==> config.mk <==
export PLATFORM = ihp-sg13g2
export DESIGN_NAME = uart_rx_sipo
export DESIGN_NICKNAME = d
export VERILOG_FILES = /design/src/rtl/uart_rx_sipo.sv
export SDC_FILE = /design/constraint.sdc
export NUM_CORES = 1
export LEC_CHECK = 0
export BUFFER_PORTS_ARGS = -buffer_cell sg13g2_buf_4
export CORE_ASPECT_RATIO = 0.75
export CORE_MARGIN = 20
export CORE_UTILIZATION = 50
export CTS_CLUSTER_SIZE = 7
export DETAILED_ROUTE_END_ITERATION = 6
export GPL_TIMING_DRIVEN = 0
export PLACE_DENSITY_LB_ADDON = 0.1
export SLEW_MARGIN = 20
export SYNTH_ARGS = -nofsm -noshare
export SYNTH_HDL_FRONTEND = slang
export SYNTH_SLANG_ARGS = --single-unit
==> constraint.sdc <==
create_clock -name clk -period 1.2 [get_ports clk]
set_input_delay 0.06 -clock clk [delete_from_list [all_inputs] [get_ports clk]]
set_output_delay 0.06 -clock clk [all_outputs]
set_load 0.01 [all_outputs]
==> src/rtl/uart_rx_sipo.sv <==
// UART receiver: synchronises the rx line, tracks bit timing with oversampling
// ticks and rebuilds LSB-first frames into a parallel word with parity/stop checks.
module uart_rx_sipo #(
    parameter int DATA_WIDTH = 8,
    parameter int OVERSAMPLE = 16,
    parameter int PARITY_EN  = 1,
    parameter int PARITY_ODD = 0
) (
    input  logic                  clk,
    input  logic                  rst_n,
    input  logic                  sample_tick,
    input  logic                  rx,
    output logic [DATA_WIDTH-1:0] data_out,
    output logic                  data_valid,
    output logic                  parity_err,
    output logic                  frame_err,
    output logic                  busy
);

    localparam int TW = $clog2(OVERSAMPLE);
    localparam int BW = $clog2(DATA_WIDTH + 1);
    localparam logic [TW-1:0] HALF_M1  = TW'(OVERSAMPLE / 2 - 1);
    localparam logic [TW-1:0] FULL_M1  = TW'(OVERSAMPLE - 1);
    localparam logic [BW-1:0] LAST_BIT = BW'(DATA_WIDTH - 1);
    localparam logic          ODD_BIT  = (PARITY_ODD != 0);

    typedef enum logic [2:0] {
        S_IDLE,
        S_START,
        S_DATA,
        S_PARITY,
        S_STOP
    } state_t;

    state_t                  r_state;
    state_t                  w_state_nxt;
    logic                    r_rx_meta;
    logic                    r_rxs;
    logic [TW-1:0]           r_tick_cnt;
    logic [BW-1:0]           r_bit_cnt;
    logic [DATA_WIDTH-1:0]   r_shift;
    logic                    r_armed;
    logic                    r_par_err_pend;
    logic [DATA_WIDTH-1:0]   r_data_out;
    logic                    r_data_valid;
    logic                    r_parity_err;
    logic                    r_frame_err;

    logic                    w_cnt_clr;
    logic                    w_cnt_inc;
    logic                    w_bit_clr;
    logic                    w_shift;
    logic                    w_par_smp;
    logic                    w_stop_smp;
    logic                    w_arm_set;
    logic                    w_par_calc;

    // Two-flop synchroniser; everything downstream uses r_rxs only.
    always_ff @(posedge clk or negedge rst_n) begin
        if (!rst_n) begin
            r_rx_meta <= 1'b1;
            r_rxs     <= 1'b1;
        end else begin
            r_rx_meta <= rx;
            r_rxs     <= r_rx_meta;
        end
    end

    always_ff @(posedge clk or negedge rst_n) begin
        if (!rst_n) begin
            r_state <= S_IDLE;
        end else begin
            r_state <= w_state_nxt;
        end
    end

    always_comb begin
        w_state_nxt = r_state;
        w_cnt_clr   = 1'b0;
        w_cnt_inc   = 1'b0;
        w_bit_clr   = 1'b0;
        w_shift     = 1'b0;
        w_par_smp   = 1'b0;
        w_stop_smp  = 1'b0;
        w_arm_set   = 1'b0;
        if (sample_tick) begin
            case (r_state)
                S_IDLE: begin
                    if (r_rxs) begin
                        w_arm_set = 1'b1;
                    end else if (r_armed) begin
                        w_state_nxt = S_START;
                        w_cnt_clr   = 1'b1;
                    end
                end
                S_START: begin
                    // Mid start bit: a high line here means the falling edge was a glitch.
                    if (r_tick_cnt == HALF_M1) begin
                        w_cnt_clr = 1'b1;
                        if (r_rxs) begin
                            w_state_nxt = S_IDLE;
                        end else begin
                            w_state_nxt = S_DATA;
                            w_bit_clr   = 1'b1;
                        end
                    end else begin
                        w_cnt_inc = 1'b1;
                    end
                end
                S_DATA: begin
                    if (r_tick_cnt == FULL_M1) begin
                        w_cnt_clr = 1'b1;
                        w_shift   = 1'b1;
                        if (r_bit_cnt == LAST_BIT) begin
                            w_state_nxt = (PARITY_EN != 0) ? S_PARITY : S_STOP;
                        end
                    end else begin
                        w_cnt_inc = 1'b1;
                    end
                end
                S_PARITY: begin
                    if (r_tick_cnt == FULL_M1) begin
                        w_cnt_clr   = 1'b1;
                        w_par_smp   = 1'b1;
                        w_state_nxt = S_STOP;
                    end else begin
                        w_cnt_inc = 1'b1;
                    end
                end
                S_STOP: begin
                    if (r_tick_cnt == FULL_M1) begin
                        w_cnt_clr   = 1'b1;
                        w_stop_smp  = 1'b1;
                        w_state_nxt = S_IDLE;
                    end else begin
                        w_cnt_inc = 1'b1;
                    end
                end
                default: begin
                    w_state_nxt = S_IDLE;
                end
            endcase
        end
    end

    assign w_par_calc = (^r_shift) ^ ODD_BIT;

    always_ff @(posedge clk or negedge rst_n) begin
        if (!rst_n) begin
            r_tick_cnt     <= '0;
            r_bit_cnt      <= '0;
            r_armed        <= 1'b1;
            r_par_err_pend <= 1'b0;
            r_data_out     <= '0;
            r_data_valid   <= 1'b0;
            r_parity_err   <= 1'b0;
            r_frame_err    <= 1'b0;
        end else begin
            r_data_valid <= 1'b0;
            if (w_cnt_clr) begin
                r_tick_cnt <= '0;
            end else if (w_cnt_inc) begin
                r_tick_cnt <= r_tick_cnt + 1'b1;
            end
            if (w_bit_clr) begin
                r_bit_cnt <= '0;
            end else if (w_shift) begin
                r_bit_cnt <= r_bit_cnt + 1'b1;
            end
            if (w_par_smp) begin
                r_par_err_pend <= (r_rxs != w_par_calc);
            end
            if (w_arm_set) begin
                r_armed <= 1'b1;
            end
            // A low stop bit disarms IDLE so a held break yields only one frame.
            if (w_stop_smp) begin
                r_data_out   <= r_shift;
                r_data_valid <= 1'b1;
                r_parity_err <= (PARITY_EN != 0) ? r_par_err_pend : 1'b0;
                r_frame_err  <= ~r_rxs;
                if (!r_rxs) begin
                    r_armed <= 1'b0;
                end
            end
        end
    end

    always_ff @(posedge clk) begin
        if (w_shift) begin
            r_shift <= {r_rxs, r_shift[DATA_WIDTH-1:1]};
        end
    end

    assign data_out   = r_data_out;
    assign data_valid = r_data_valid;
    assign parity_err = r_parity_err;
    assign frame_err  = r_frame_err;
    assign busy       = (r_state != S_IDLE);

endmodule

==> impl_metrics.csv, run 1 <==
group,metric,value,unit
placed_design,dp_hpwl,3.52,mm
power,p_leak,148,nW
clock_network,cts_made_buffers,9,
routing,first_pass_iters,4,
routing,viasPerCell,5.92,
logic_synthesis,ys_warn_count,1,
sta,tightest_slew,280,ps
grt,grt_max_degree,9,
clock_network,clk_pin_slew_worst_paths,40,ps
routing,wl_per_cell,23.7,µm
die,die_area,0.0140,mm²
die,dieHeight,108,µm
clock_network,clock_latency,220,ps
logic_synthesis,yosysSeqAreaShare,54.4,%
placed_design,io_buffer_count,15,
grt,antenna_found_initial,0,
logic_synthesis,ys_types,27,
critical_path,reg2reg_from,"r_tick_cnt[1]",
logic_synthesis,synth_top_area_share,54.4,%
logic_synthesis,syn_area,0.00306,mm²
sta,fmax,870,MHz
grt,grt_pass1_wl,7.94,mm
grt,grt_overflow,0,
critical_path,worst_setup_path_end_kind,"flip-flop",
sta,min_period_over_period,95.8,%
job,max_cap_violations,0,
hold_path,hold_start,"sample_tick",
final_layout,antenna_cells,0,
logic_synthesis,postSynthCellCount,154,
critical_path,critPathKind,"reg2reg",
placed_design,dp_cells,186,
routing,postRouteAntennaNets,0,
placed_design,dp_slack,-346,ps
routing,num_vias,1272,
sta,fanout_violations,0,
sta,period_minus_slack,1150,ps
sta,max_slew_margin,88.8,%
routing,wl,5.10,mm
critical_path,critPathLaunchType,"flip-flop",
die,dieWidth,130,µm
die,pin_count,16,
logic_synthesis,synth.area.top_cells,"dfrbpq_1, mux2_1, xnor2_1",
sta,drv_slew,0,
critical_path,critPathArrivalTime,1250,ps
clock_network,clk_path_buf_depth,2,
sta,setup_viol,0,
run_status,status,"finished clean",
sta,rsz0062_at_grt,"false",
final_layout,multi_input_area,0.00122,mm²
sta,hold_viol,0,
hold_path,hold_class,"in2reg",
final_layout,final_nets,215,
critical_path,critPathRequiredTime,1300,ps
final_layout,area_growth,24.0,%
routing,drc,0,
routing,drt_iter0_drc,79,
logic_synthesis,post_synth.cell_area_avg,19.9,µm²
final_layout,layout_common_cells,"dfrbpq_1, buf_4, mux2_1",
final_layout,regArea,0.00168,mm²
clock_network,htreeDepth,3,
die,core,0.00577,mm²
die,row_count,17,
critical_path,crit_start,"r_tick_cnt[1]",
grt,grt_usage,5.32,%
final_layout,mostFrequentLayoutCell,"dfrbpq_1",
power,ir_worst_vdd,0.00624,V
clock_network,cts_tree,"done",
sta,setup_slack,50.3,ps
clock_network,cts.sinks,34,
die,tapCellCount,0,
logic_synthesis,synth_top_area_cell,"dfrbpq_1",
grt,grt_pass1_vias,1281,
final_layout,stdcell_count,215,
placed_design,place.gp.congestion,0.493,
die,start_util,53.0,%
clock_network,cts-root-buf,"buf_4",
critical_path,crit_path_max_fanout,8,
sta,setup_tns,0,ps
sta,fin_skew,5.64,ps
power,powerDensity,754,mW/mm²
logic_synthesis,synth_seq_cells,34,
final_layout,fillers,282,
final_layout,drive_gt1_share,24.7,%
[cells by family (layout without fill, tap and decap cells)]
group / after synthesis / count (layout) / share of synthesized area [%]
compound gates: 26 / 26 / 8.06
xor+xnor: 14 / 14 / 6.64
mux: 19 / 19 / 11.3
simple gates: 44 / 44 / 13.5
other cells: 1 / 8 / 0.237
flops: 34 / 34 / 54.4
buf+inv: 16 / 70 / 5.87
[synth_stat cells]
cell type,count
xnor2_1,11
mux2_1,19
or2_1,1
a22oi_1,2
dfrbpq_1,34
nor2_1,14
or3_1,3
nor3_1,3
nor4_2,1
nand2_2,1
and3_1,3
buf_1,1
a21o_1,2
nand2_1,4
nor4_1,1
xor2_1,3
buf_8,5
and2_1,1
nor2b_1,1
a21oi_1,8
nand4_1,3
or2_2,1
inv_1,10
nand2b_1,3
nand3_1,4
tiehi,1
o21ai_1,14
[critical path, stage by stage (launching register included)]
cell      delay [ps]
dfrbpq_2         190
and3_2           160
buf_8             80
and2_1            90
nand2_1           50
or2_2            150
buf_8             80
buf_8             80
mux2_1           130
[area by class of cell]
cell class	instances	area share [%]
Clock buffer	9	3.44
Multi-Input combinational cell	103	32.2
Sequential cell	34	44.2
Clock inverter	6	0.861
Inverter	10	1.48
Buffer	5	2.68
Timing Repair Buffer	40	13.5
Tie cell	8	1.53
[layer usage]
layer   track usage [%]  wire length (µm)
Metal5                0                 0
Metal4                0               114
Metal3             8.38              2320
Metal2             13.8              2670
[power by group]
part	internal, mW	switching, mW	total, mW
sequential	1.68	0.0620	1.74
combinational	0.264	0.293	0.557
clock	0.289	0.270	0.559
total	2.23	0.625	2.86
[final timing paths]
path	to	slack, ps	cells past startpoint
max	data_out[2]	50	8
min	r_state[1]	120	3
max reg2reg	data_out[2]	50	8
min reg2reg	r_rxs	200	0
max in group asynchronous	data_out[2]	690	3
min in group asynchronous	r_state[1]	210	2
[registers in the layout (all words and copies together), names as in the netlist, 3 cells and up]
signal      flops
r_tick_cnt      4
r_shift         8
r_bit_cnt       4
data_out        8
r_state         3
[timing repair]
item	CTS	global route
hold buffers	1	0
hold endpoints to repair	1	0
pin swaps	5	5
cloned	0	0
setup buffers	10	6
endpoints found under the setup margin	24	23
gates resized for setup	18	13
[metrics by stage]
step	hold WS [ps]	utilization (%)	power, mW	cell area, µm²
6_report	119	65.8	2.86	3790
5_1_grt	105	65.8	2.96	3790
2_1_floorplan	111	-	2.06	3110
4_1_cts	106	64.6	2.85	3730
3_3_place_gp	182	57.7	2.15	3330
3_5_place_dp	182	58.9	2.19	3400
No activity file was read; power rests on OpenSTA's default activity.
==> run 2, diff against run 1 <==
Settings changed: CORE_UTILIZATION 50 to 58.
==> impl_metrics.csv, run 2 (same netlist as run 1, synthesis figures left out) <==
group,metric,value,unit
run_status,status,"finished clean",
final_layout,final_nets,233,
final_layout,fillers,153,
die,dieHeight,103,µm
clock_network,clk_path_buf_depth,2,
grt,grt_overflow,0,
routing,wl_per_cell,24.0,µm
critical_path,critPathRequiredTime,1300,ps
clock_network,htreeDepth,3,
placed_design,dp_cells,186,
clock_network,cts_tree,"done",
power,p_leak,83.4,nW
critical_path,slowest_stage,"dfrbpq_2",
die,tapCellCount,0,
die,start_util,64.6,%
final_layout,drive_gt1_share,25.3,%
sta,min_period_over_period,98.0,%
critical_path,critPathBufInv,3,
sta,period_minus_slack,1180,ps
placed_design,io_buffer_count,15,
critical_path,critPathTopFamily,"simple AND/OR/NAND/NOR gates",
critical_path,reg2reg_from,"r_tick_cnt[0]",
die,core,0.00474,mm²
sta,drv_slew,0,
sta,fin_hold_ws,116,ps
placed_design,dp_hpwl,3.67,mm
sta,hold_viol,0,
clock_network,cts.sinks,34,
clock_network,cts-root-buf,"buf_4",
hold_path,hold_class,"in2reg",
critical_path,r2r_setup_slack,20,ps
sta,rsz0062_at_grt,"true",
sta,tightest_slew,244,ps
sta,fanout_violations,0,
sta,fin_skew,7.34,ps
final_layout,mostFrequentLayoutCell,"buf_1",
die,dieWidth,124,µm
final_layout,stdcell_count,233,
sta,setup_slack,23.5,ps
final_layout,antenna_cells,0,
sta,max_slew_margin,90.3,%
sta,setup_viol,0,
sta,fmax,850,MHz
clock_network,cts_made_buffers,9,
clock_network,clock_latency,220,ps
critical_path,critPathArrivalTime,1280,ps
routing,drc,0,
critical_path,r2r-end,"frame_err",
final_layout,area_growth,29.1,%
critical_path,critPathLaunchType,"flip-flop",
placed_design,dp_slack,-394,ps
critical_path,crit_path_max_fanout,8,
critical_path,cp_cell_sequence,"and3_2 > buf_8 > and2_2 > nand2_2 > or2_2 > buf_8 > buf_16 > mux2_1",
grt,grt_max_degree,9,
routing,num_vias,1402,
power,ir_worst_vdd,0.00344,V
routing,wl,5.60,mm
critical_path,worst_setup_path_end_kind,"flip-flop",
placed_design,place.gp.congestion,0.487,
power,power,2.97,mW
critical_path,r2r_cells,8,
final_layout,layout_common_cells,"buf_1, dfrbpq_1, buf_4",
job,max_cap_violations,0,
grt,grt_pass1_vias,1337,
hold_path,holdPathEnd,"r_state[1]",
routing,drt_iter0_drc,64,
critical_path,max_stage_delay,190,ps
die,row_count,15,
critical_path,critPathKind,"reg2reg",
hold_path,hold_start,"sample_tick",
critical_path,critPathMostFrequentCell,"buf_8",
routing,first_pass_iters,4,
routing,postRouteAntennaNets,0,
die,die_area,0.0127,mm²
clock_network,clk_pin_slew_worst_paths,40,ps
die,pin_count,16,
routing,viasPerCell,6.02,
grt,antenna_found_initial,0,
power,powerDensity,752,mW/mm²
hold_path,whs_path_depth,3,
grt,grt_pass1_wl,8.17,mm
grt,grt_usage,5.77,%
run 2: cell count changes in the layout (fill, tap and decap cells not counted), sizes merged:
cell | previous run | this run
buf | 53 | 71
run 2: power breakdown:
part / total [mW] / switching, mW / internal [mW]
combinational: 0.662 / 0.349 / 0.313
sequential: 1.75 / 0.0674 / 1.68
clock: 0.561 / 0.272 / 0.289
total: 2.97 / 0.688 / 2.28
run 2: tightest hold or removal path, cell delays in order:
cell and delay (ps):
buf_4 70, o21ai_1 40, a21o_1 100
run 2: layer usage:
layer | global-route usage, % | vias to the layer above | wire length, µm
Metal1 | - | 697 | -
Metal2 | 13.7 | 646 | 2850
Metal3 | 9.85 | 59 | 2440
Metal4 | 0 | 0 | 307
Metal5 | 0 | - | 0
run 2: final cells by class:
cell class	instances	area, µm²	area share, %
multi-input cells	103	1250	31.7
flip-flops and latches	34	1680	42.5
clock buffers	9	131	3.31
inverters	10	56.2	1.42
repair buffers	59	664	16.8
tie cells	8	58.1	1.47
clock inverters	6	32.7	0.827
plain buffers	4	78.0	1.98
run 2: worst max path at each step:
stage | from | to | slack (ps) | cells after the start
5_1_grt | r_state[1] | r_bit_cnt[3] | -80 | 8
6_report | r_tick_cnt[0] | frame_err | 20 | 8
3_3_place_gp | r_tick_cnt[1] | r_bit_cnt[1] | 20 | 6
3_5_place_dp | r_tick_cnt[1] | frame_err | -390 | 9
2_1_floorplan | r_tick_cnt[1] | data_out[0] | 140 | 7
4_1_cts | r_state[0] | r_bit_cnt[3] | 1 | 7
run 2: what timing repair did:
| item | in CTS | in global routing |
|---|---|---|
| hold endpoints to repair | 1 | 0 |
| setup buffers | 19 | 14 |
| setup endpoints to repair | 30 | 18 |
| pin swaps | 6 | 5 |
| cloned | 0 | 0 |
| hold buffers | 1 | 0 |
| resized for setup | 23 | 16 |
run 2: stage by stage:
| stage | instance area [µm²] | setup TNS, ps | util [%] |
|---|---|---|---|
| floorplan | 3110 | 0 | - |
| global placement | 3330 | 0 | 70.3 |
| detailed placement | 3400 | -6080 | 71.8 |
| CTS | 3760 | 0 | 79.4 |
| global route | 3950 | -404 | 83.4 |
| finish | 3950 | 0 | 83.4 |
==> run 3, diff against run 2 <==
Settings changed: CELL_PAD_IN_SITES_DETAIL_PLACEMENT set to 1, CELL_PAD_IN_SITES_GLOBAL_PLACEMENT set to 1, CORE_UTILIZATION 58 to 48.
==> impl_metrics.csv, run 3 (same netlist as run 1, synthesis figures left out) <==
group,metric,value,unit
final_layout,mostFrequentLayoutCell,"dfrbpq_1",
final_layout,stdcell_count,214,
die,pin_count,16,
routing,wl_per_cell,24.8,µm
grt,grt_usage,5.32,%
grt,grt_pass1_wl,8.46,mm
final_layout,antenna_cells,0,
critical_path,critPathArrivalTime,1260,ps
routing,wl,5.32,mm
final_layout,drive_gt1_share,23.4,%
clock_network,cts_made_buffers,9,
final_layout,layout_common_cells,"dfrbpq_1, buf_4, mux2_1",
sta,rsz0062_at_grt,"true",
clock_network,clock_latency,220,ps
clock_network,cts-root-buf,"buf_4",
critical_path,cp_cell_sequence,"and3_2 > buf_8 > and2_2 > nand2_1 > or2_2 > buf_8 > buf_8 > mux2_1",
sta,setup_viol,0,
sta,drv_slew,0,
die,row_count,17,
job,max_cap_violations,0,
grt,grt_max_degree,9,
routing,drc,0,
placed_design,place.gp.congestion,0.477,
critical_path,crit_path_max_fanout,8,
sta,tightest_slew,228,ps
die,die_area,0.0144,mm²
routing,drt_iter0_drc,32,
sta,hold_viol,0,
power,ir_worst_vdd,0.00530,V
placed_design,io_buffer_count,15,
critical_path,critPathTopFamily,"simple AND/OR/NAND/NOR gates",
sta,min_period_over_period,96.1,%
grt,grt_overflow,0,
grt,grt_pass1_vias,1349,
die,dieWidth,132,µm
power,p_leak,136,nW
clock_network,clk_pin_slew_worst_paths,40,ps
clock_network,clk_path_buf_depth,2,
critical_path,max_stage_delay,190,ps
final_layout,area_growth,23.3,%
hold_path,hold_class,"in2reg",
clock_network,cts.sinks,34,
power,power,2.88,mW
die,core,0.00589,mm²
final_layout,final_nets,214,
die,tapCellCount,0,
sta,fin_skew,3.50,ps
routing,num_vias,1223,
clock_network,cts_tree,"done",
placed_design,dp_hpwl,3.83,mm
clock_network,htreeDepth,3,
placed_design,dp_cells,186,
routing,postRouteAntennaNets,0,
final_layout,multi_input_area,0.00121,mm²
critical_path,critPathRequiredTime,1310,ps
critical_path,worst_setup_path_end_kind,"flip-flop",
power,powerDensity,763,mW/mm²
routing,viasPerCell,5.71,
grt,antenna_found_initial,0,
sta,period_minus_slack,1150,ps
final_layout,fillers,365,
critical_path,critPathMostFrequentCell,"buf_8",
critical_path,critPathBufInv,3,
critical_path,critPathKind,"reg2reg",
critical_path,slowest_stage,"dfrbpq_2",
routing,first_pass_iters,3,
die,start_util,51.9,%
die,dieHeight,109,µm
sta,fmax,867,MHz
final_layout,regArea,0.00168,mm²
critical_path,critPathLaunchType,"flip-flop",
run_status,status,"finished clean",
sta,fin_hold_ws,110,ps
sta,max_slew_margin,90.9,%
sta,fanout_violations,0,
## run 3: cell types whose count changed in the layout (fill, tap and decap cells not counted), moves of 2 or more
cell and change:
buf_1 -19, a21oi_1 +4, a21oi_2 -4, nand2_1 +2, nor2_1 +2, nor2_2 -2
buf_2 -2, buf_8 +2, nand2_2 -2
## run 3: worst register-to-register path, stage by stage, from the launching register on
cell and delay [ps]:
dfrbpq_2 190, and3_2 160, buf_8 80, and2_2 100, nand2_1 50, or2_2 150
buf_8 90, buf_8 80, mux2_1 130
## run 3: final cells by class
cell class	count	share of cell area, %
sequential	34	44.5
multi-input combinational	103	32.2
timing repair buffer	39	13.3
clock buffer	9	3.46
buffer	5	2.69
tie	8	1.54
inverter	10	1.49
clock inverter	6	0.866
## run 3: worst paths after layout
path / cells after the start / to / start / slack (ps)
max: 8 / data_out[1] / r_tick_cnt[0] / 50
min: 3 / r_state[1] / sample_tick / 110
min in group asynchronous: 2 / r_state[2] / rst_n / 190
max in group asynchronous: 4 / data_out[1] / rst_n / 460
max reg2reg: 8 / data_out[1] / r_tick_cnt[0] / 50
min reg2reg: 0 / r_rxs / r_rx_meta / 200
## run 3: what timing repair did
action,4_1_cts,5_1_grt
gates resized for setup,20,8
hold buffers,1,0
pin swaps,6,6
endpoints found under the setup margin,28,18
endpoints found under the hold margin,1,0
setup buffers,9,4
## run 3: metal layers
layer	vias up	GRT usage, %	routed length, µm
Metal5	-	0	0
Metal1	663	-	-
Metal2	548	12.7	2820
Metal4	0	0.193	69
Metal3	12	8.87	2430
## run 3: metrics by stage
step,setup WS [ps],utilization (%),instance area (µm²),TNS [ps]
floorplan,136,-,3110,0
global placement,24.1,56.5,3330,0
detailed placement,-360,57.7,3400,-5330
CTS,4.64,62.8,3700,0
global route,-3.56,64.0,3770,-3.56
finish,46.3,64.0,3770,0
## run 3: power by group
part           total (mW)  switching [mW]  internal (mW)
sequential           1.74          0.0607           1.68
combinational       0.575           0.286          0.289
clock               0.562           0.273          0.289
total                2.88           0.620           2.26
